===== config.mk =====
export PLATFORM = ihp-sg13g2
export DESIGN_NAME = alu_seq_exec
export DESIGN_NICKNAME = d
export VERILOG_FILES = /design/src/rtl/alu_seq_exec.sv
export SDC_FILE = /design/constraint.sdc
export NUM_CORES = 1
export LEC_CHECK = 0
export ABC_AREA = 1
export BUFFER_PORTS_ARGS = -buffer_cell sg13g2_buf_1
export CORE_MARGIN = 17
export CORE_UTILIZATION = 41
export CTS_CLUSTER_DIAMETER = 80
export CTS_CLUSTER_SIZE = 4
export DETAILED_ROUTE_END_ITERATION = 7
export SLEW_MARGIN = 20
export SYNTH_ARGS = -nofsm -noshare
export SYNTH_HDL_FRONTEND = slang
export SYNTH_SLANG_ARGS = --single-unit

===== constraint.sdc =====
create_clock -name clk -period 2.2 [get_ports clk]
set_input_delay 0.22 -clock clk [delete_from_list [all_inputs] [get_ports clk]]
set_output_delay 0.22 -clock clk [all_outputs]
set_load 0.02 [all_outputs]

===== src/rtl/alu_seq_exec.sv =====
// alu_seq_exec: execute-stage ALU with a registered result over valid/ready.
// Logic, arithmetic and compare ops finish in one cycle; shifts run one bit
// position per cycle.
//
// Ports:
//   clk, rst_n            clock (rising edge), asynchronous active-low reset
//   in_valid / in_ready   request handshake; in_ready is high only in IDLE
//   aluop                 4-bit op code from the ALU control decoder
//   arith                 1001 only: 1 = SRA, 0 = SRL
//   is_unsigned           0111/1011 only: 1 = unsigned compare
//   operand_a, operand_b  operands; operand_b low log2(WIDTH) bits = shift amount
//   out_valid / out_ready result handshake; out_valid is high only in DONE
//   result, zero          registered result and its zero flag

module alu_seq_exec #(
    parameter int unsigned WIDTH = 32
) (
    input  logic             clk,
    input  logic             rst_n,
    input  logic             in_valid,
    output logic             in_ready,
    input  logic [3:0]       aluop,
    input  logic             arith,
    input  logic             is_unsigned,
    input  logic [WIDTH-1:0] operand_a,
    input  logic [WIDTH-1:0] operand_b,
    output logic             out_valid,
    input  logic             out_ready,
    output logic [WIDTH-1:0] result,
    output logic             zero
);

    localparam int unsigned SHW = $clog2(WIDTH);

    typedef enum logic [1:0] {
        IDLE  = 2'd0,
        SHIFT = 2'd1,
        DONE  = 2'd2
    } state_e;

    typedef enum logic [3:0] {
        OP_AND = 4'b0000,
        OP_OR  = 4'b0001,
        OP_ADD = 4'b0010,
        OP_SUB = 4'b0110,
        OP_LT  = 4'b0111,
        OP_SLL = 4'b1000,
        OP_SRX = 4'b1001,
        OP_XOR = 4'b1010,
        OP_GE  = 4'b1011,
        OP_EQ  = 4'b1110
    } alu_op_e;

    state_e           state_q, state_d;
    logic [WIDTH-1:0] result_q, result_d;
    logic             zero_q, zero_d;
    logic [WIDTH-1:0] work_q, work_d;
    logic [SHW-1:0]   cnt_q, cnt_d;
    logic             left_q, left_d;   // 1 = SLL, 0 = right shift
    logic             arith_q, arith_d;

    logic [SHW-1:0]   shamt;
    logic             is_shift;
    logic             lt_flag;
    logic [WIDTH-1:0] alu_res;
    logic [WIDTH-1:0] shifted;

    assign shamt    = operand_b[SHW-1:0];
    assign is_shift = (aluop == OP_SLL) || (aluop == OP_SRX);

    // Single-cycle datapath, evaluated on the live inputs at accept.
    always_comb begin
        if (is_unsigned) begin
            lt_flag = operand_a < operand_b;
        end else begin
            lt_flag = $signed(operand_a) < $signed(operand_b);
        end
    end

    always_comb begin
        alu_res = '0;
        case (aluop)
            OP_AND:  alu_res = operand_a & operand_b;
            OP_OR:   alu_res = operand_a | operand_b;
            OP_XOR:  alu_res = operand_a ^ operand_b;
            OP_ADD:  alu_res = operand_a + operand_b;
            OP_SUB:  alu_res = operand_a - operand_b;
            OP_LT:   alu_res = {{(WIDTH-1){1'b0}}, lt_flag};
            OP_GE:   alu_res = {{(WIDTH-1){1'b0}}, ~lt_flag};
            OP_EQ:   alu_res = {{(WIDTH-1){1'b0}}, operand_a == operand_b};
            default: alu_res = '0;
        endcase
    end

    // One-bit step of the iterative shifter; SRA replicates the current MSB.
    always_comb begin
        if (left_q) begin
            shifted = {work_q[WIDTH-2:0], 1'b0};
        end else begin
            shifted = {arith_q & work_q[WIDTH-1], work_q[WIDTH-1:1]};
        end
    end

    always_comb begin
        state_d  = state_q;
        result_d = result_q;
        zero_d   = zero_q;
        work_d   = work_q;
        cnt_d    = cnt_q;
        left_d   = left_q;
        arith_d  = arith_q;
        case (state_q)
            IDLE: begin
                if (in_valid) begin
                    left_d  = (aluop == OP_SLL);
                    arith_d = arith;
                    if (!is_shift) begin
                        result_d = alu_res;
                        zero_d   = (alu_res == '0);
                        state_d  = DONE;
                    end else if (shamt == '0) begin
                        result_d = operand_a;
                        zero_d   = (operand_a == '0);
                        state_d  = DONE;
                    end else begin
                        work_d  = operand_a;
                        cnt_d   = shamt;
                        state_d = SHIFT;
                    end
                end
            end
            SHIFT: begin
                work_d = shifted;
                cnt_d  = cnt_q - SHW'(1);
                if (cnt_q == SHW'(1)) begin
                    result_d = shifted;
                    zero_d   = (shifted == '0);
                    state_d  = DONE;
                end
            end
            DONE: begin
                if (out_ready) begin
                    state_d = IDLE;
                end
            end
            default: state_d = IDLE;
        endcase
    end

    always_ff @(posedge clk or negedge rst_n) begin
        if (!rst_n) begin
            state_q  <= IDLE;
            result_q <= '0;
            zero_q   <= 1'b1;
            work_q   <= '0;
            cnt_q    <= '0;
            left_q   <= 1'b0;
            arith_q  <= 1'b0;
        end else begin
            state_q  <= state_d;
            result_q <= result_d;
            zero_q   <= zero_d;
            work_q   <= work_d;
            cnt_q    <= cnt_d;
            left_q   <= left_d;
            arith_q  <= arith_d;
        end
    end

    assign in_ready  = (state_q == IDLE);
    assign out_valid = (state_q == DONE);
    assign result    = result_q;
    assign zero      = zero_q;

endmodule


===== ihp-sg13g2_excerpts/config.mk =====
# From ihp-sg13g2/config.mk (excerpt)
# A value set with ?= is a default, which the design's own settings replace.
export DONT_USE_CELLS += \
sg13g2_lgcp_1 \
sg13g2_sighold \
sg13g2_slgcp_1 \
sg13g2_dfrbp_2
export IO_PLACER_V ?= Metal2
export IO_PLACER_H ?= Metal3
export MIN_ROUTING_LAYER    ?= Metal2
export MAX_ROUTING_LAYER    ?= Metal5

===== ihp-sg13g2_excerpts/tech.lef =====
# From ihp-sg13g2/lef/sg13g2_tech.lef (excerpt)
LAYER Metal1
  TYPE ROUTING ;
  DIRECTION HORIZONTAL ;
  PITCH 0.42 ;
  WIDTH 0.16 ;
END Metal1
LAYER Metal2
  TYPE ROUTING ;
  DIRECTION VERTICAL ;
  PITCH 0.48 ;
  WIDTH 0.20 ;
END Metal2
LAYER Metal3
  TYPE ROUTING ;
  DIRECTION HORIZONTAL ;
  PITCH 0.42 ;
  WIDTH 0.20 ;
END Metal3
LAYER Metal4
  TYPE ROUTING ;
  DIRECTION VERTICAL ;
  PITCH 0.48 ;
  WIDTH 0.20 ;
END Metal4
LAYER Metal5
  TYPE ROUTING ;
  DIRECTION HORIZONTAL ;
  PITCH 0.42 ;
  WIDTH 0.20 ;
END Metal5
# From ihp-sg13g2/lef/sg13g2_stdcell.lef (excerpt)
SITE CoreSite
  CLASS CORE ;
  SIZE 0.48 BY 3.78 ;
END CoreSite

===== ihp-sg13g2_excerpts/setRC.tcl =====
# From ihp-sg13g2/setRC.tcl (excerpt)
# Resistance in kohm and capacitance in pF, per um of wire. Final timing uses extracted values instead.
set_layer_rc -layer Metal2 -resistance 2.53519E-03 -capacitance 1.69121E-04
set_layer_rc -layer Metal3 -resistance 1.54329E-03 -capacitance 1.82832E-04
set_layer_rc -layer Metal4 -resistance 6.31424E-04 -capacitance 1.66454E-04
set_layer_rc -layer Metal5 -resistance 6.84051E-04 -capacitance 8.57431E-05
set_wire_rc -signal -resistance 2.07259E-03 -capacitance 1.73072E-04
set_wire_rc -clock -resistance 2.48603E-03 -capacitance 1.44812E-04

===== ihp-sg13g2_excerpts/cells.lib =====
/* An excerpt, not the whole library; the values are those that the flow read. Cells: for some kinds
   of gate, the type with the most instances after synthesis of the first run. It also covers part
   of the worst setup path after layout of the first run. Delay tables are given for some arcs of
   that path, cut to the rows and columns near its slews and loads. Everything else is left out. */
/* ihp-sg13g2/lib/sg13g2_stdcell_typ_1p20V_25C.lib */
library (sg13g2_stdcell_typ_1p20V_25C) {
  delay_model : table_lookup;
  capacitive_load_unit (1,pf);
  leakage_power_unit : "1pW";
  time_unit : "1ns";
  voltage_unit : "1V";
  nom_temperature : 25;
  nom_voltage : 1.2;
  operating_conditions (sg13g2_stdcell_typ_1p20V_25C) {
    process : 1;
    temperature : 25;
    voltage : 1.2;
  }
  lu_table_template (TIMING_DELAY_7x7ds1) {
    variable_1 : input_net_transition;
    variable_2 : total_output_net_capacitance;
  }
  cell (sg13g2_buf_16) {
    area : 45.36;
    pin (X) {
      direction : "output";
      function : "A";
      max_capacitance : 4.8;
      timing () {
        related_pin : "A";
        timing_sense : positive_unate;
        timing_type : combinational;
        cell_rise (TIMING_DELAY_7x7ds1) {
          index_1 ("0.0186, 0.0966");
          index_2 ("0.001, 0.3744, 0.624");
          values ( \
            "0.0559696, 0.129942, 0.174003", \
            "0.09361, 0.168776, 0.212744" \
          );
        }
      }
    }
    pin (A) {
      direction : "input";
      capacitance : 0.0170499;
    }
  }
  cell (sg13g2_inv_1) {
    area : 5.4432;
    cell_leakage_power : 63.0032;
    pin (Y) {
      direction : "output";
      function : "!(A)";
      max_capacitance : 0.3;
    }
    pin (A) {
      direction : "input";
      capacitance : 0.00286745;
    }
  }
  cell (sg13g2_nand2_1) {
    area : 7.2576;
    cell_leakage_power : 81.2456;
    pin (Y) {
      direction : "output";
      function : "!(A*B)";
      max_capacitance : 0.3;
    }
    pin (A) {
      direction : "input";
      capacitance : 0.00288593;
    }
    pin (B) {
      direction : "input";
      capacitance : 0.00297812;
    }
  }
  cell (sg13g2_nand2_2) {
    area : 10.8864;
    pin (Y) {
      direction : "output";
      function : "!(A*B)";
      max_capacitance : 0.6;
      timing () {
        related_pin : "A";
        timing_sense : negative_unate;
        timing_type : combinational;
        cell_fall (TIMING_DELAY_7x7ds1) {
          index_1 ("0.0186, 0.0966");
          index_2 ("0.001, 0.0468");
          values ( \
            "0.027759, 0.128487", \
            "0.0486642, 0.169885" \
          );
        }
      }
    }
    pin (A) {
      direction : "input";
      capacitance : 0.00559162;
    }
    pin (B) {
      direction : "input";
      capacitance : 0.00571313;
    }
  }
  cell (sg13g2_nand3_1) {
    area : 9.072;
    pin (Y) {
      direction : "output";
      function : "!(A*B*C)";
      max_capacitance : 0.3;
      timing () {
        related_pin : "A";
        timing_sense : negative_unate;
        timing_type : combinational;
        cell_fall (TIMING_DELAY_7x7ds1) {
          index_1 ("0.0186, 0.0966");
          index_2 ("0.001, 0.0234");
          values ( \
            "0.0439296, 0.180243", \
            "0.0694206, 0.217081" \
          );
        }
      }
    }
    pin (A) {
      direction : "input";
      capacitance : 0.00287977;
    }
    pin (B) {
      direction : "input";
      capacitance : 0.00300949;
    }
    pin (C) {
      direction : "input";
      capacitance : 0.00297917;
    }
  }
  cell (sg13g2_nor2_1) {
    area : 7.2576;
    cell_leakage_power : 82.9235;
    pin (Y) {
      direction : "output";
      function : "!(A+B)";
      max_capacitance : 0.3;
    }
    pin (A) {
      direction : "input";
      capacitance : 0.00304068;
    }
    pin (B) {
      direction : "input";
      capacitance : 0.00291906;
    }
  }
  cell (sg13g2_nor2_2) {
    area : 10.8864;
    pin (Y) {
      direction : "output";
      function : "!(A+B)";
      max_capacitance : 0.3;
      timing () {
        related_pin : "A";
        timing_sense : negative_unate;
        timing_type : combinational;
        cell_rise (TIMING_DELAY_7x7ds1) {
          index_1 ("0.0186, 0.0966, 0.174, 0.3294");
          index_2 ("0.001, 0.0234");
          values ( \
            "0.0393946, 0.106203", \
            "0.0627281, 0.136898", \
            "0.0745904, 0.16073", \
            "0.0886413, 0.198483" \
          );
        }
      }
      timing () {
        related_pin : "B";
        timing_sense : negative_unate;
        timing_type : combinational;
        cell_rise (TIMING_DELAY_7x7ds1) {
          index_1 ("0.0186, 0.0966, 0.174");
          index_2 ("0.001, 0.0234, 0.039");
          values ( \
            "0.0310609, 0.0993172, 0.144975", \
            "0.0515849, 0.133242, 0.179925", \
            "0.062146, 0.161613, 0.212425" \
          );
        }
      }
    }
    pin (A) {
      direction : "input";
      capacitance : 0.00580332;
    }
    pin (B) {
      direction : "input";
      capacitance : 0.00560432;
    }
  }
  cell (sg13g2_o21ai_1) {
    area : 9.072;
    cell_leakage_power : 126.64;
    pin (Y) {
      direction : "output";
      function : "!((A1+A2)*B1)";
      max_capacitance : 0.3;
      timing () {
        related_pin : "A1";
        timing_sense : negative_unate;
        timing_type : combinational;
        cell_rise (TIMING_DELAY_7x7ds1) {
          index_1 ("0.0186, 0.0966");
          index_2 ("0.001, 0.0234");
          values ( \
            "0.0668415, 0.223627", \
            "0.0953483, 0.256032" \
          );
        }
      }
    }
    pin (A1) {
      direction : "input";
      capacitance : 0.00337155;
    }
    pin (A2) {
      direction : "input";
      capacitance : 0.0033406;
    }
    pin (B1) {
      direction : "input";
      capacitance : 0.00320963;
    }
  }
}

### After elaboration in Yosys (flattened, before gate mapping)

Index checks and enable logic that the tools add are counted.

| operators by class | value |
|---|---|
| $add $sub $neg | 3 |
| multipliers | 0 |
| divide/modulo/power cells | 0 |
| order comparisons | 2 |
| equal/unequal tests | 19 |
| shift operators | 0 |
| muxes and demuxes | 27 |
| bitwise gates (word level) | 5 |
| reductions and logical operators | 12 |

Operators by type and width:

| operator | count |
|---|---|
| $mux 32 | 8 |
| $pmux 32 s8 | 1 |
| $pmux 32 s2 | 2 |
| $logic_not 32->1 | 3 |
| $lt 32x32->1 | 2 |
| $add 32x32->32 | 1 |
| $and 32x32->32 | 1 |
| $eq 32x32->1 | 1 |
| $or 32x32->32 | 1 |
| $sub 32x32->32 | 1 |
| $xor 32x32->32 | 1 |
| $eq 4x4->1 const B | 5 |
| $mux 5 | 3 |
| $mux 2 | 5 |
| $pmux 5 s2 | 1 |
| $eq 4x3->1 const B | 2 |
| $reduce_and 4->1 | 2 |
| $ne 2x2->1 const B | 3 |
| $pmux 2 s3 | 1 |
| $eq 5x1->1 const B | 1 |
| $logic_not 5->1 | 1 |
| $mux 1 | 5 |
| $sub 5x1->5 const B | 1 |
| $eq 4x1->1 const B | 1 |
| other kinds (14) | 15 |

| word-level totals | value |
|---|---|
| register bits after elaboration | 74 |
| bits in latches | 0 |
| RAM bits | 0 |
| memory bits (read-only) | 0 |
| input bits | 74 |
| memories kept | 0 |

### Logic depth before layout (Yosys ltp)

Gate-level depths: netlist of the first run.

| depth | value |
|---|---|
| depth in word-level cells | 8 |
| depth in mapped cells | 39 |

### Worst setup path before layout of the first run

No wires, ideal clock.

| timing | value |
|---|---|
| path type | input -> register |
| from | input port operand_a[1] |
| to | register zero_q (netlist: zero) |
| library setup time | 118 ps |
| arrival time | 2,320 ps |
| slack | -238 ps |
| stages on the path | 37 |
| path buffers | 1 |
| cell sequence | buf_8 -> xnor2_1 -> nand2_2 -> nand2_2 -> nand2_2 -> nand2_2 -> nand2_2 -> nand2_2 -> nand2_2 -> nand2_2 -> nand2_2 -> nand2_2 -> nand2_2 -> nand2_2 -> nand2_2 -> nand2_2 -> nand3_1 -> nand2_2 -> nand2_1 -> nand3_1 -> nand2_2 -> nor2_2 -> nand2_1 -> nor2_1 -> nand2_1 -> nor2_1 -> nand2_1 -> nor2_1 -> nand3_1 -> nor2_2 -> nand3_1 -> nor2_2 -> nand3_1 -> nand2_1 -> nand2_2 -> nand2_2 -> nand2_2 |

| between the ends | value |
|---|---|
| cells in the longest elaborated chain, start to end | 8 |

Ends and longest elaborated chain:

| item | line | RTL |
|---|---|---|
| start: declaration | 25 | `input logic [WIDTH-1:0] operand_a,` |
| $lt 32x32->1, on equally long branches | 76, 74 |  |
| $mux 1 | 73 | `if (is_unsigned) begin` |
| $not 1->1 | 89 | `OP_GE: alu_res = {{(WIDTH-1){1'b0}}, ~lt_flag};` |
| $pmux 32 s8 | 82 | `case (aluop)` |
| $logic_not 32->1 | 119 | `zero_d = (alu_res == '0);` |
| $mux 1 (*) | 117 | `if (!is_shift) begin` |
| $mux 1 (*) | 114 | `if (in_valid) begin` |
| $pmux 1 s2 (*) | 112 | `case (state_q)` |
| end signal: assignment | 162 | `zero_q <= zero_d;` |
| end: declaration | 56 | `logic zero_q, zero_d;` |

Mark *: on every way between the ends. The rest lies on a longest branch, timed or not. The select of a mux whose other input is x is not followed.
A chain may end at the register's enable or synchronous reset.

### Worst setup path after layout of the first run

| timing | value |
|---|---|
| from | input port operand_a[0] |
| to | register zero_q (netlist: zero) |

The elaborated chain is that of the path after synthesis.

### Cells and area after synthesis of the first run, for the excerpt's cell types

Cells by type:

| cell | count | total area (um^2) |
|---|---|---|
| nand2_1 | 236 | 1,712.8 |
| nor2_1 | 202 | 1,466.0 |
| inv_1 | 161 | 876.4 |
| o21ai_1 | 132 | 1,197.5 |
| nand3_1 | 82 | 743.9 |
| nand2_2 | 69 | 751.2 |
| nor2_2 | 11 | 119.8 |
| types not in the excerpt (25) | 463 | 7,561.4 |
| total | 1,356 | 14,428.9 |

### Slew, load and delay along the final worst setup path of the first run

With extracted wires. A load is pins plus wire; the timer also models wire resistance, so a delay can differ from the table's value at that load.

| launch | value |
|---|---|
| path type | input -> register |
| arrival at the input port | 0.2200 ns |

Arc by arc:

| cell | timing arc | edges | input wire delay (ns) | slew at the input (ns) | fanout | output load (pF) | cell delay (ns) |
|---|---|---|---|---|---|---|---|
| buf_16 | A to X | rise to rise | 0.0003 | 0.0005 | 2 | 0.0167 | 0.0503 |
| nand2_2 | B to Y | rise to fall | 0.0001 | 0.0173 | 2 | 0.0085 | 0.0495 |
| o21ai_1 | A1 to Y | fall to rise | 0.0001 | 0.0361 | 2 | 0.0101 | 0.1374 |
| nand2_2 | B to Y | rise to fall | 0.0001 | 0.1309 | 2 | 0.0100 | 0.0869 |
| nand2_2 | A to Y | fall to rise | 0.0001 | 0.0526 | 2 | 0.0230 | 0.0652 |
| nand2_2 | A to Y | rise to fall | 0.0002 | 0.0629 | 2 | 0.0096 | 0.0607 |
| nand2_2 | A to Y | fall to rise | 0.0001 | 0.0465 | 3 | 0.0164 | 0.0521 |
| nand2_2 | A to Y | rise to fall | 0.0002 | 0.0515 | 1 | 0.0068 | 0.0504 |
| nand2_2 | A to Y | fall to rise | 0.0001 | 0.0375 | 3 | 0.0157 | 0.0479 |
| nand2_2 | A to Y | rise to fall | 0.0002 | 0.0497 | 1 | 0.0079 | 0.0525 |
| nand2_2 | A to Y | fall to rise | 0.0001 | 0.0400 | 2 | 0.0113 | 0.0419 |
| nand2_2 | A to Y | rise to fall | 0.0001 | 0.0417 | 2 | 0.0088 | 0.0522 |
| [11 not listed] | -- | -- | -- | -- | -- | -- | -- |
| nor2_2 | A to Y | fall to rise | 0.0000 | 0.0328 | 2 | 0.0121 | 0.0772 |
| nand2_2 | A to Y | rise to fall | 0.0002 | 0.0698 | 1 | 0.0068 | 0.0559 |
| nor2_2 | B to Y | fall to rise | 0.0001 | 0.0406 | 1 | 0.0046 | 0.0486 |
| nand3_1 | A to Y | rise to fall | 0.0000 | 0.0445 | 1 | 0.0071 | 0.0906 |
| nor2_2 | A to Y | fall to rise | 0.0000 | 0.0841 | 1 | 0.0041 | 0.0692 |
| nand3_1 | A to Y | rise to fall | 0.0000 | 0.0461 | 1 | 0.0103 | 0.1113 |
| nor2_2 | A to Y | fall to rise | 0.0002 | 0.1078 | 1 | 0.0041 | 0.0748 |
| nand3_1 | A to Y | rise to fall | 0.0000 | 0.0434 | 1 | 0.0073 | 0.0914 |
| nand2_1 | A to Y | fall to rise | 0.0001 | 0.0855 | 1 | 0.0069 | 0.0626 |
| nand2_2 | A to Y | rise to fall | 0.0001 | 0.0723 | 1 | 0.0062 | 0.0552 |
| nand2_2 | A to Y | fall to rise | 0.0001 | 0.0419 | 1 | 0.0062 | 0.0342 |
| nand2_2 | A to Y | rise to fall | 0.0000 | 0.0332 | 1 | 0.0026 | 0.0353 |

| at the end point | value |
|---|---|
| arrival time | 2.6066 ns |
| data required time | 2.3772 ns |
| slack | -0.2295 ns |

==> metrics, run 1 <==
status complete, but fails checks; violations in the final reports fanout limit, setup timing; number of top-level pins 109; Detail Route Antenna Nets 0; type of element launching the critical path input port; share of the clock period used by the worst path after layout 110%; PD cells 367 mW/mm²; kind of cell adding the most delay to the critical path simple AND/OR/NAND/NOR gates; row count approximately 50; register clock-pin slew on the reported worst setup and hold paths about 0.03 ns; Root Buffer buf_8; post-detailed-route DRC marker count 0; post-synth design cell area 0.0144 mm²; Mapped Cells 1,356; CTS Buf Count 17; cell seen most often among critical-path stages nand2_2; Routability Congestion 0.528; drt pass-1 iters 5; initial antenna violation count 0; Horiz. Die Dim 222 µm; first-pass GRT wire length 65,400 µm; Yosys warnings 1; CP Buf/Inv Count 1; Final nets about 1,900; Max Transition Viols Final 0; distinct cell type count of the synthesized netlist 32; hold buffers post-CTS 0; type of the worst setup path input port to flop; number of synthesized register bits 74; number of endpoints failing setup at the final stage 4; endpoint type of the worst setup path flop; sequential element share of the synthesized area roughly a quarter; Worst Path Required ~2.4 ns; worst clock skew on the final layout 0.00848 ns; Die Area 0.0491 mm²; Critical Path Slowest Stage Cell o21ai_1; CP Data Arrival Time 2.61 ns; Design Power 0.00703 W; initial cell density of the core 41.6%; Detailed Place HPWL 35,200 µm; share of final-layout standard cells stronger than drive strength 1 11.8%; maximum fanout along the worst path 3; minimum period implied by the final worst setup slack between 2 and 2.5 ns; Highest Signal Layer Metal5; min-delay worst type input port to flop; detailed-route wire length 42,200 µm; crit path setup slack, layout -0.229 ns; Avg Cell Area, Syn roughly 11 µm²; synthesis-to-layout area growth 32.8%; Cell Area, Placed between 0.015 and 0.02 mm²; antenna fix cells 0; Max Freq 412 MHz; worst slew margin relative to its limit 85.0%; clock tree from TritonCTS done; via count ~11,000; count of routing violations after the opening detailed-route iteration 762; number of global-route vias before repair 10,500; remaining global-route overflow 0; Metal4 Routed Length 2630 µm; setup repair after global routing missed its margin yes; total nets after synthesis ~1,400; largest net degree at the start of global routing 17; Final Instance Area 0.0192 mm²; Die Height 222 µm; # Max-Cap Violations 0; clock buffer depth 2; H-tree depth reported by CTS 4; pins over their fanout limit 1; core outline area 0.0347 mm²; slew at the pin with the worst max-slew slack about 0.38 ns; count of final hold-check violations 0; total number of tap cells 0; Metal2 wire length about 20,000 µm; setup slack at placement -0.650 ns; per-cell routed wire length approximately 23 µm; count of input and output buffers 108; Leakage between 1000 and 1500 nW; leading register cell type out of synthesis dfrbpq_1; post-route setup TNS -0.635 ns; peak per-stage delay on the critical path around 0.14 ns; TritonCTS Sinks 74; maximum vdd drop 5.57 mV; clock latency reported for the late side of the worst-skew pair 0.30 ns; total track usage 11.3%; sum of Metal3 wire segment lengths after detailed routing ~19,000 µm; number of vias per cell after detailed routing 5.83
==> synthesized netlist by cell type (6+ instances only) <==
cell        n  area share (%)
a21o_1     13             1.1
a21oi_1   107             6.7
a221oi_1   21             2.1
a22oi_1    28             2.1
buf_1      47             2.4
dfrbpq_1   74              25
inv_1     161             6.1
mux2_1      6            0.75
nand2_1   236              12
nand2_2    69             5.2
nand2b_1   38             2.4
nand3_1    82             5.2
nand4_1    14             1.1
nor2_1    202              10
nor2_2     11            0.83
nor2b_1    18             1.1
nor3_1     38             2.4
nor4_1     14             1.1
o21ai_1   132             8.3
xnor2_1    12             1.2
==> state kept, by name, indices dropped and copies added (netlist names) <==
register  count
result       32
work_q       32
cnt_q         5
state_q       2
arith_q       1
left_q        1
zero          1
==> logic make-up after synthesis <==
kind of cell	count (synthesis)	synth area share, %
DFF	74	25.1
and+or+nand+nor	738	42.6
buffers and inverters	221	9.52
muxes	6	0.754
AOI/OAI and AO/OA	304	20.7
xor gates and xnor gates	13	1.31
==> worst register-to-register path: cells and delay by family, from the launching register on <==
kind,cells,stage delay [ns]
AOI/OAI and AO/OA,1,0.19
buffers and inverters,3,0.45
DFF,1,0.24
and+or+nand+nor,6,0.69
==> what timing repair did <==
item                                    4_1_cts  5_1_grt
endpoints found under the setup margin        6       12
resized for setup                            40       59
setup buffers                                18        9
pin swaps                                    11       31
==> layout make-up <==
type	count	area, µm²
Fill cell	2183	15500
Multi-Input combinational cell	1061	9720
Timing Repair Buffer	527	4120
Sequential cell	74	3630
Inverter	165	914
Clock buffer	17	749
Clock inverter	6	32.7
==> layer usage <==
metal,up-vias,global-route usage [%]
Metal1,5513,-
Metal2,4900,27.0
Metal3,372,18.2
Metal4,2,0.900
Metal5,-,0
==> per-stage QoR <==
| step | instances | utilization, % | hold slack, ns |
|---|---|---|---|
| 3_5_place_dp | 1805 | 51.1 | 0.281 |
| 5_1_grt | 1850 | 55.3 | 0.0949 |
| 6_report | 1850 | 55.3 | 0.108 |
| 3_3_place_gp | 1805 | 51.1 | 0.277 |
| 2_1_floorplan | 1356 | - | 0.268 |
| 4_1_cts | 1846 | 54.4 | 0.0855 |
==> power by group <==
part           total [W]  internal (W)  switching [W]
clock network    0.00155       0.00109       0.000454
registers        0.00293       0.00268       0.000249
logic            0.00255      0.000964        0.00158
total            0.00703       0.00474        0.00228
==> cell usage in the layout, fill, tap and decap left out, drive strengths merged <==
cell type  count
a21o          13
a21oi        110
a221oi        21
a22oi         28
and2           4
and3           2
buf          544
dfrbpq        74
inv          171
mux2           6
nand2        305
nand2b        40
nand3         82
nand3b         4
nand4         14
nor2         213
nor2b         21
nor3          39
nor4          14
o21ai        132
xnor2         12
xor2           1
==> final timing paths <==
check                                  startpoint                endpoint  slack, ns  depth (start not counted)
setup / recovery                     operand_a[0]        zero$_DFFE_PN1P_      -0.23                         35
hold / removal                          out_ready  state_q[1]$_DFFE_PN0P_       0.11                          3
min in group asynchronous                   rst_n   result[4]$_DFFE_PN0P_       0.27                          1
max in group asynchronous                   rst_n  result[23]$_DFFE_PN0P_       1.36                          3
setup reg to reg               left_q$_DFFE_PN0P_        zero$_DFFE_PN1P_       0.53                         10
hold reg to reg            result[10]$_DFFE_PN0P_  result[10]$_DFFE_PN0P_       0.28                          2
Power figures use the tool's default switching activity.
==> inputs of run 2 (changes only) <==
==> constraint.sdc (replaced) <==
create_clock -name clk -period 2.9 [get_ports clk]
set_input_delay 0.29 -clock clk [delete_from_list [all_inputs] [get_ports clk]]
set_output_delay 0.29 -clock clk [all_outputs]
set_load 0.02 [all_outputs]
==> metrics, run 2 (synthesis results as in run 1) <==
status complete, but fails checks; # Max-Cap Violations 0 (unchanged); fraction of power consumed by the clock network 23.2% (+1.2 points); start point of the worst hold path arith; H-tree depth reported by CTS 4 (unchanged); Final nets 1,645 (-14%); first-pass GRT wire length 60,500 µm (-7.5%); proportion of total power due to net switching 32.5% (-0.034 points); clock latency reported for the late side of the worst-skew pair 0.30 ns (about the same); Max Freq approximately 370 MHz; Final Instance Area 0.0166 mm² (-13%); Combinational Power Share 33.7% (-2.5 points); TritonCTS Sinks 74 (unchanged); synthesis-to-layout area growth 15.0%; FF-to-FF End result[20]$_DFFE_PN0P_; Detail Route Antenna Nets 0 (unchanged); switching power summed over all nets 0.00167 W (-27%); count of input and output buffers 108 (unchanged); min-delay worst type input port to flop; Internal Pwr Total 0.00348 W (-27%); drt pass-1 iters 5 (unchanged); setup slack at placement -0.0649 ns (+0.585 ns); crit path setup slack, layout 0.216 ns (+0.446 ns); end point of the worst hold path arith_q$_DFFE_PN0P_; source of the worst register-to-register timing path state_q[0]$_DFFE_PN0P_; row count 49 (unchanged); peak per-stage delay on the critical path 0.17 ns (+0.03 ns); most frequent standard cell in the layout excluding fill and tap cells buf_1; slew at the pin with the worst max-slew slack 0.335 ns (-0.0400 ns); via count 9,646 (-11%); fin cells 1,575 (-15%); Max Transition Viols Final 0 (unchanged); number of cells on the worst hold path 2 (-1); register clock-pin slew on the reported worst setup and hold paths 0.03 ns (about the same); minimum period implied by the final worst setup slack 2.68 ns; Die Height 222 µm (unchanged); CTS Buf Count 17 (unchanged); Detailed Place HPWL 33,100 µm (-6.0%); count of routing violations after the opening detailed-route iteration 629 (-17%); Worst Path Required 3.08 ns (+0.70 ns); Horiz. Die Dim 222 µm (unchanged); pins over their fanout limit 1 (unchanged); antenna fix cells 0 (unchanged); core outline area 0.0347 mm² (unchanged); type of element launching the critical path input port; number of global-route vias before repair 9,505 (-9.8%); maximum vdd drop 5.89 mV (+5.8%); cell seen most often among critical-path stages nand2_2; largest net degree at the start of global routing 17 (unchanged); per-cell routed wire length 24.8 µm (+9.0%); total number of tap cells 0 (unchanged); Routability Congestion 0.559 (+5.8%); initial antenna violation count 0 (unchanged); share of the clock period used by the worst path after layout 92.5%; Leakage 1170 nW (+12%); maximum fanout along the worst path 5 (+2); count of final hold-check violations 0 (unchanged); clock tree from TritonCTS done; PD cells 310 mW/mm² (-15%); share of final-layout standard cells stronger than drive strength 1 7.24% (-4.5 points); number of cells in the design after placement 1,550 (-14%); Worst Reg-to-Reg Cells 11 (+1); remaining global-route overflow 0 (unchanged); Die Area 0.0491 mm² (unchanged); worst slew margin relative to its limit 86.6% (+1.6 points); number of vias per cell after detailed routing 6.12 (+5.0%); Root Buffer buf_8; type of the worst setup path input port to flop; Critical Path Slowest Stage Cell xnor2_1; register share of total power 43.1% (+1.4 points); initial cell density of the core 41.6% (unchanged); hold buffers post-CTS 0 (unchanged); CP Data Arrival Time 2.86 ns (+0.25 ns); post-detailed-route DRC marker count 0 (unchanged); detailed-route wire length 39,100 µm (-7.2%); highest-count cells in the layout ignoring fill and taps 251 x buf_1, 236 x nand2_1, 202 x nor2_1; clock buffer depth 2 (unchanged); Cell Area, Placed 0.0158 mm² (-11%); number of top-level pins 109 (unchanged); number of endpoints failing setup at the final stage 0 (-4); setup slack on the worst flop-to-flop path 1.13 ns (+0.60 ns); worst clock skew on the final layout 0.00661 ns (-0.00187 ns); violations in the final reports fanout limit; endpoint type of the worst setup path flop; total track usage 10.5% (-0.79 points)
[run 2: changes by cell type in the layout (fill, tap and decap cells not counted), moves of 10 or more]
cell,before,now
a21oi_1,97,107
buf_1,485,251
nand2_1,213,236
buf_2,30,1
nor2_2,31,11
nand2_2,92,69
a21oi_2,13,3
nor2_1,182,202
[run 2: worst max-delay path by stage]
| stage | start | to | slack [ns] | cells past startpoint |
|---|---|---|---|---|
| 2_1_floorplan | operand_a[1] | zero$_DFFE_PN1P_ | 0.39 | 37 |
| 3_3_place_gp | operand_a[4] | zero$_DFFE_PN1P_ | -0.05 | 34 |
| 3_5_place_dp | operand_a[4] | zero$_DFFE_PN1P_ | -0.06 | 34 |
| 4_1_cts | operand_a[4] | zero$_DFFE_PN1P_ | 0.23 | 34 |
| 5_1_grt | operand_b[1] | zero$_DFFE_PN1P_ | -0.003 | 33 |
| 6_report | operand_b[1] | zero$_DFFE_PN1P_ | 0.22 | 39 |
[run 2: stage by stage]
step	hold slack (ns)	power, W	setup TNS, ns	util (%)
after floorplan	0.268	0.00336	0	-
after global placement	0.278	0.00393	-0.0537	45.5
after detailed placement	0.282	0.00395	-0.0649	45.5
after CTS	0.196	0.00516	0	47.8
after global routing	0.196	0.00545	-0.00256	47.9
final	0.198	0.00515	0	47.9
[run 2: power groups by stage]
stage | Combinational (W) | Clock, W | Sequential, W
3_3_place_gp | 0.00170 | 0 | 0.00223
6_report | 0.00174 | 0.00119 | 0.00222
2_1_floorplan | 0.00108 | 0 | 0.00229
5_1_grt | 0.00194 | 0.00125 | 0.00227
3_5_place_dp | 0.00172 | 0 | 0.00224
4_1_cts | 0.00173 | 0.00121 | 0.00223
[run 2: cell type report]
cell class / count / area [µm²]
Clock buffer: 17 / 749
Clock inverter: 6 / 32.7
Fill cell: 2307 / 18100
Inverter: 165 / 907
Multi-Input combinational cell: 1061 / 9450
Sequential cell: 74 / 3630
Timing Repair Buffer: 252 / 1830
[run 2: metal layers]
layer / GRT usage, % / up-vias / part of all wire (%) / wire length [µm]
Metal1: - / 4958 / - / -
Metal2: 25.2 / 4404 / 49 / 19300
Metal3: 17.4 / 284 / 46 / 17900
Metal4: 0.125 / 0 / 4.8 / 1870
Metal5: 0 / - / 0 / 0
[run 2: critical path, delay by kind of cell]
kind	cells	cell delay, ns
simple gates	37	2.27
xor+xnor	1	0.17
buf+inv	1	0.11
[run 2: what timing repair did]
action	in CTS	in global routing
gates resized for setup	0	4
setup buffers	0	2
setup endpoints to repair	0	1
endpoints found under the hold margin	0	0
==> inputs of run 3 (changes only) <==
--- a/config.mk
+++ b/config.mk
@@ -12,6 +12,7 @@
 export CTS_CLUSTER_DIAMETER = 80
 export CTS_CLUSTER_SIZE = 4
 export DETAILED_ROUTE_END_ITERATION = 7
+export PLACE_DENSITY = 0.6
 export SLEW_MARGIN = 20
 export SYNTH_ARGS = -nofsm -noshare
 export SYNTH_HDL_FRONTEND = slang
==> metrics, run 3 (synthesis results as in run 1) <==
worst clock skew on the final layout 0.0124 ns (+0.00582 ns); slew at the pin with the worst max-slew slack 0.442 ns (+0.107 ns); min-delay worst type input port to flop; via count 9,589 (-0.59%); Final nets 1,657 (+0.73%); total number of tap cells 0 (unchanged); most frequent standard cell in the layout excluding fill and tap cells buf_1; start point of the worst hold path out_ready; Metal4 Routed Length 1600 µm (-15%); maximum fanout along the worst path 5 (unchanged); number of top-level pins 109 (unchanged); Detailed Place HPWL 33,600 µm (+1.6%); Max Freq 378 MHz (+1.4%); Max Transition Viols Final 0 (unchanged); initial antenna violation count 0 (unchanged); detailed-route wire length 39,700 µm (+1.6%); type of element launching the critical path input port; core outline area 0.0347 mm² (unchanged); Critical Path Slowest Stage Cell nor2b_1; highest-count cells in the layout ignoring fill and taps 261 x buf_1, 235 x nand2_1, 200 x nor2_1; clock tree from TritonCTS done; maximum vdd drop 5.34 mV (-9.4%); Horiz. Die Dim 222 µm (unchanged); worst slew margin relative to its limit 82.4% (-4.3 points); TritonCTS Sinks 74 (unchanged); number of endpoints failing setup at the final stage 0 (unchanged); share of the clock period used by the worst path after layout 91.3% (-1.2 points); pins over their fanout limit 1 (unchanged); post-route setup TNS 0 ns (unchanged); sequential cell area in the final layout 0.00363 mm² (unchanged); CP Data Arrival Time 2.83 ns (-0.03 ns); clock buffer depth 2 (unchanged); violations in the final reports fanout limit; synthesis-to-layout area growth 15.8%; register clock-pin slew on the reported worst setup and hold paths 0.03 ns (about the same); remaining global-route overflow 0 (unchanged); beginning of the critical path operand_a[1]; area taken by multi-input logic gates 0.00947 mm² (+0.21%); Routability Congestion 0.516 (-7.6%); count of input and output buffers 108 (unchanged); share of final-layout standard cells stronger than drive strength 1 7.56% (+0.32 points); count of routing violations after the opening detailed-route iteration 619 (-1.6%); largest net degree at the start of global routing 17 (unchanged); Worst Path Required 3.08 ns (about the same); number of filler cells placed in the layout 2,294 (-0.56%); row count 49 (unchanged); # Max-Cap Violations 0 (unchanged); crit path setup slack, layout 0.253 ns (+0.0362 ns); source of the worst register-to-register timing path state_q[0]$_DFFE_PN0P_; share of the core filled with cells 48.2% (+0.32 points); Die Height 222 µm (unchanged); drt pass-1 iters 4 (-1); hold buffers post-CTS 0 (unchanged); H-tree depth reported by CTS 4 (unchanged); total track usage 10.7% (+0.23 points); peak per-stage delay on the critical path 0.14 ns (-0.03 ns); setup slack on the worst flop-to-flop path 1.16 ns (+0.03 ns); status complete, but fails checks; Leakage 1170 nW (about the same); post-detailed-route DRC marker count 0 (unchanged); minimum period implied by the final worst setup slack 2.65 ns (-0.0362 ns); endpoint type of the worst setup path flop; cell seen most often among critical-path stages nand2_2; clock latency reported for the late side of the worst-skew pair 0.30 ns (about the same); Die Area 0.0491 mm² (unchanged); per-cell routed wire length 25.0 µm (+0.83%); Metal2 wire length 19,300 µm (-0.26%); antenna fix cells 0 (unchanged); count of final hold-check violations 0 (unchanged); Detail Route Antenna Nets 0 (unchanged); Root Buffer buf_8; CTS Buf Count 17 (unchanged); number of global-route vias before repair 9,458 (-0.49%); Design Power 0.00515 W (about the same); sum of Metal3 wire segment lengths after detailed routing 18,900 µm (+5.2%); first-pass GRT wire length 61,500 µm (+1.6%); PD cells 308 mW/mm² (-0.62%); initial cell density of the core 41.6% (unchanged); type of the worst setup path input port to flop; setup slack at placement -0.0868 ns (-0.0219 ns); number of vias per cell after detailed routing 6.04 (-1.3%)
run 3: timing repair:
| item | in CTS | in global routing |
|---|---|---|
| setup endpoints to repair | 0 | 1 |
| resized for setup | 0 | 9 |
| setup buffers | 0 | 5 |
run 3: metrics by stage:
| stage | std cells | hold WS [ns] | cell area, µm² |
|---|---|---|---|
| after detailed placement | 1559 | 0.281 | 15800 |
| final | 1587 | 0.177 | 16700 |
| after CTS | 1582 | 0.160 | 16600 |
| after global placement | 1559 | 0.279 | 15800 |
| after floorplan | 1356 | 0.268 | 14400 |
| after global routing | 1587 | 0.158 | 16700 |
run 3: final cells by class:
type / count / share of cell area [%]
multi-input combinational: 1061 / 56.7
sequential: 74 / 21.7
timing repair buffer: 264 / 11.5
inverter: 165 / 5.43
clock buffer: 17 / 4.49
clock inverter: 6 / 0.196
run 3: routing by layer:
| layer | global-route usage (%) | up-vias | part of all wire [%] |
|---|---|---|---|
| Metal3 | 18.4 | 242 | 47 |
| Metal5 | 0 | - | 0.035 |
| Metal1 | - | 4980 | - |
| Metal4 | 0.365 | 2 | 4.0 |
| Metal2 | 24.8 | 4365 | 48 |
run 3: final timing paths:
check / to / cells after the start
hold reg to reg: result[28]$_DFFE_PN0P_ / 2
max in group asynchronous: result[16]$_DFFE_PN0P_ / 4
min in group asynchronous: cnt_q[3]$_DFFE_PN0P_ / 1
hold / removal: state_q[1]$_DFFE_PN0P_ / 3
setup reg to reg: result[16]$_DFFE_PN0P_ / 10
setup / recovery: zero$_DFFE_PN1P_ / 37
run 3: worst max-delay path: cells and delay by family:
kind	cells	cell delay [ns]
AND/OR/NAND/NOR	34	2.24
buffers and inverters	2	0.24
AO/OA/AOI/OAI	1	0.07
run 3: report_power, final:
part,switching (W),internal (W)
clock network,0.000357,0.000831
logic,0.00113,0.000612
registers,0.000187,0.00204
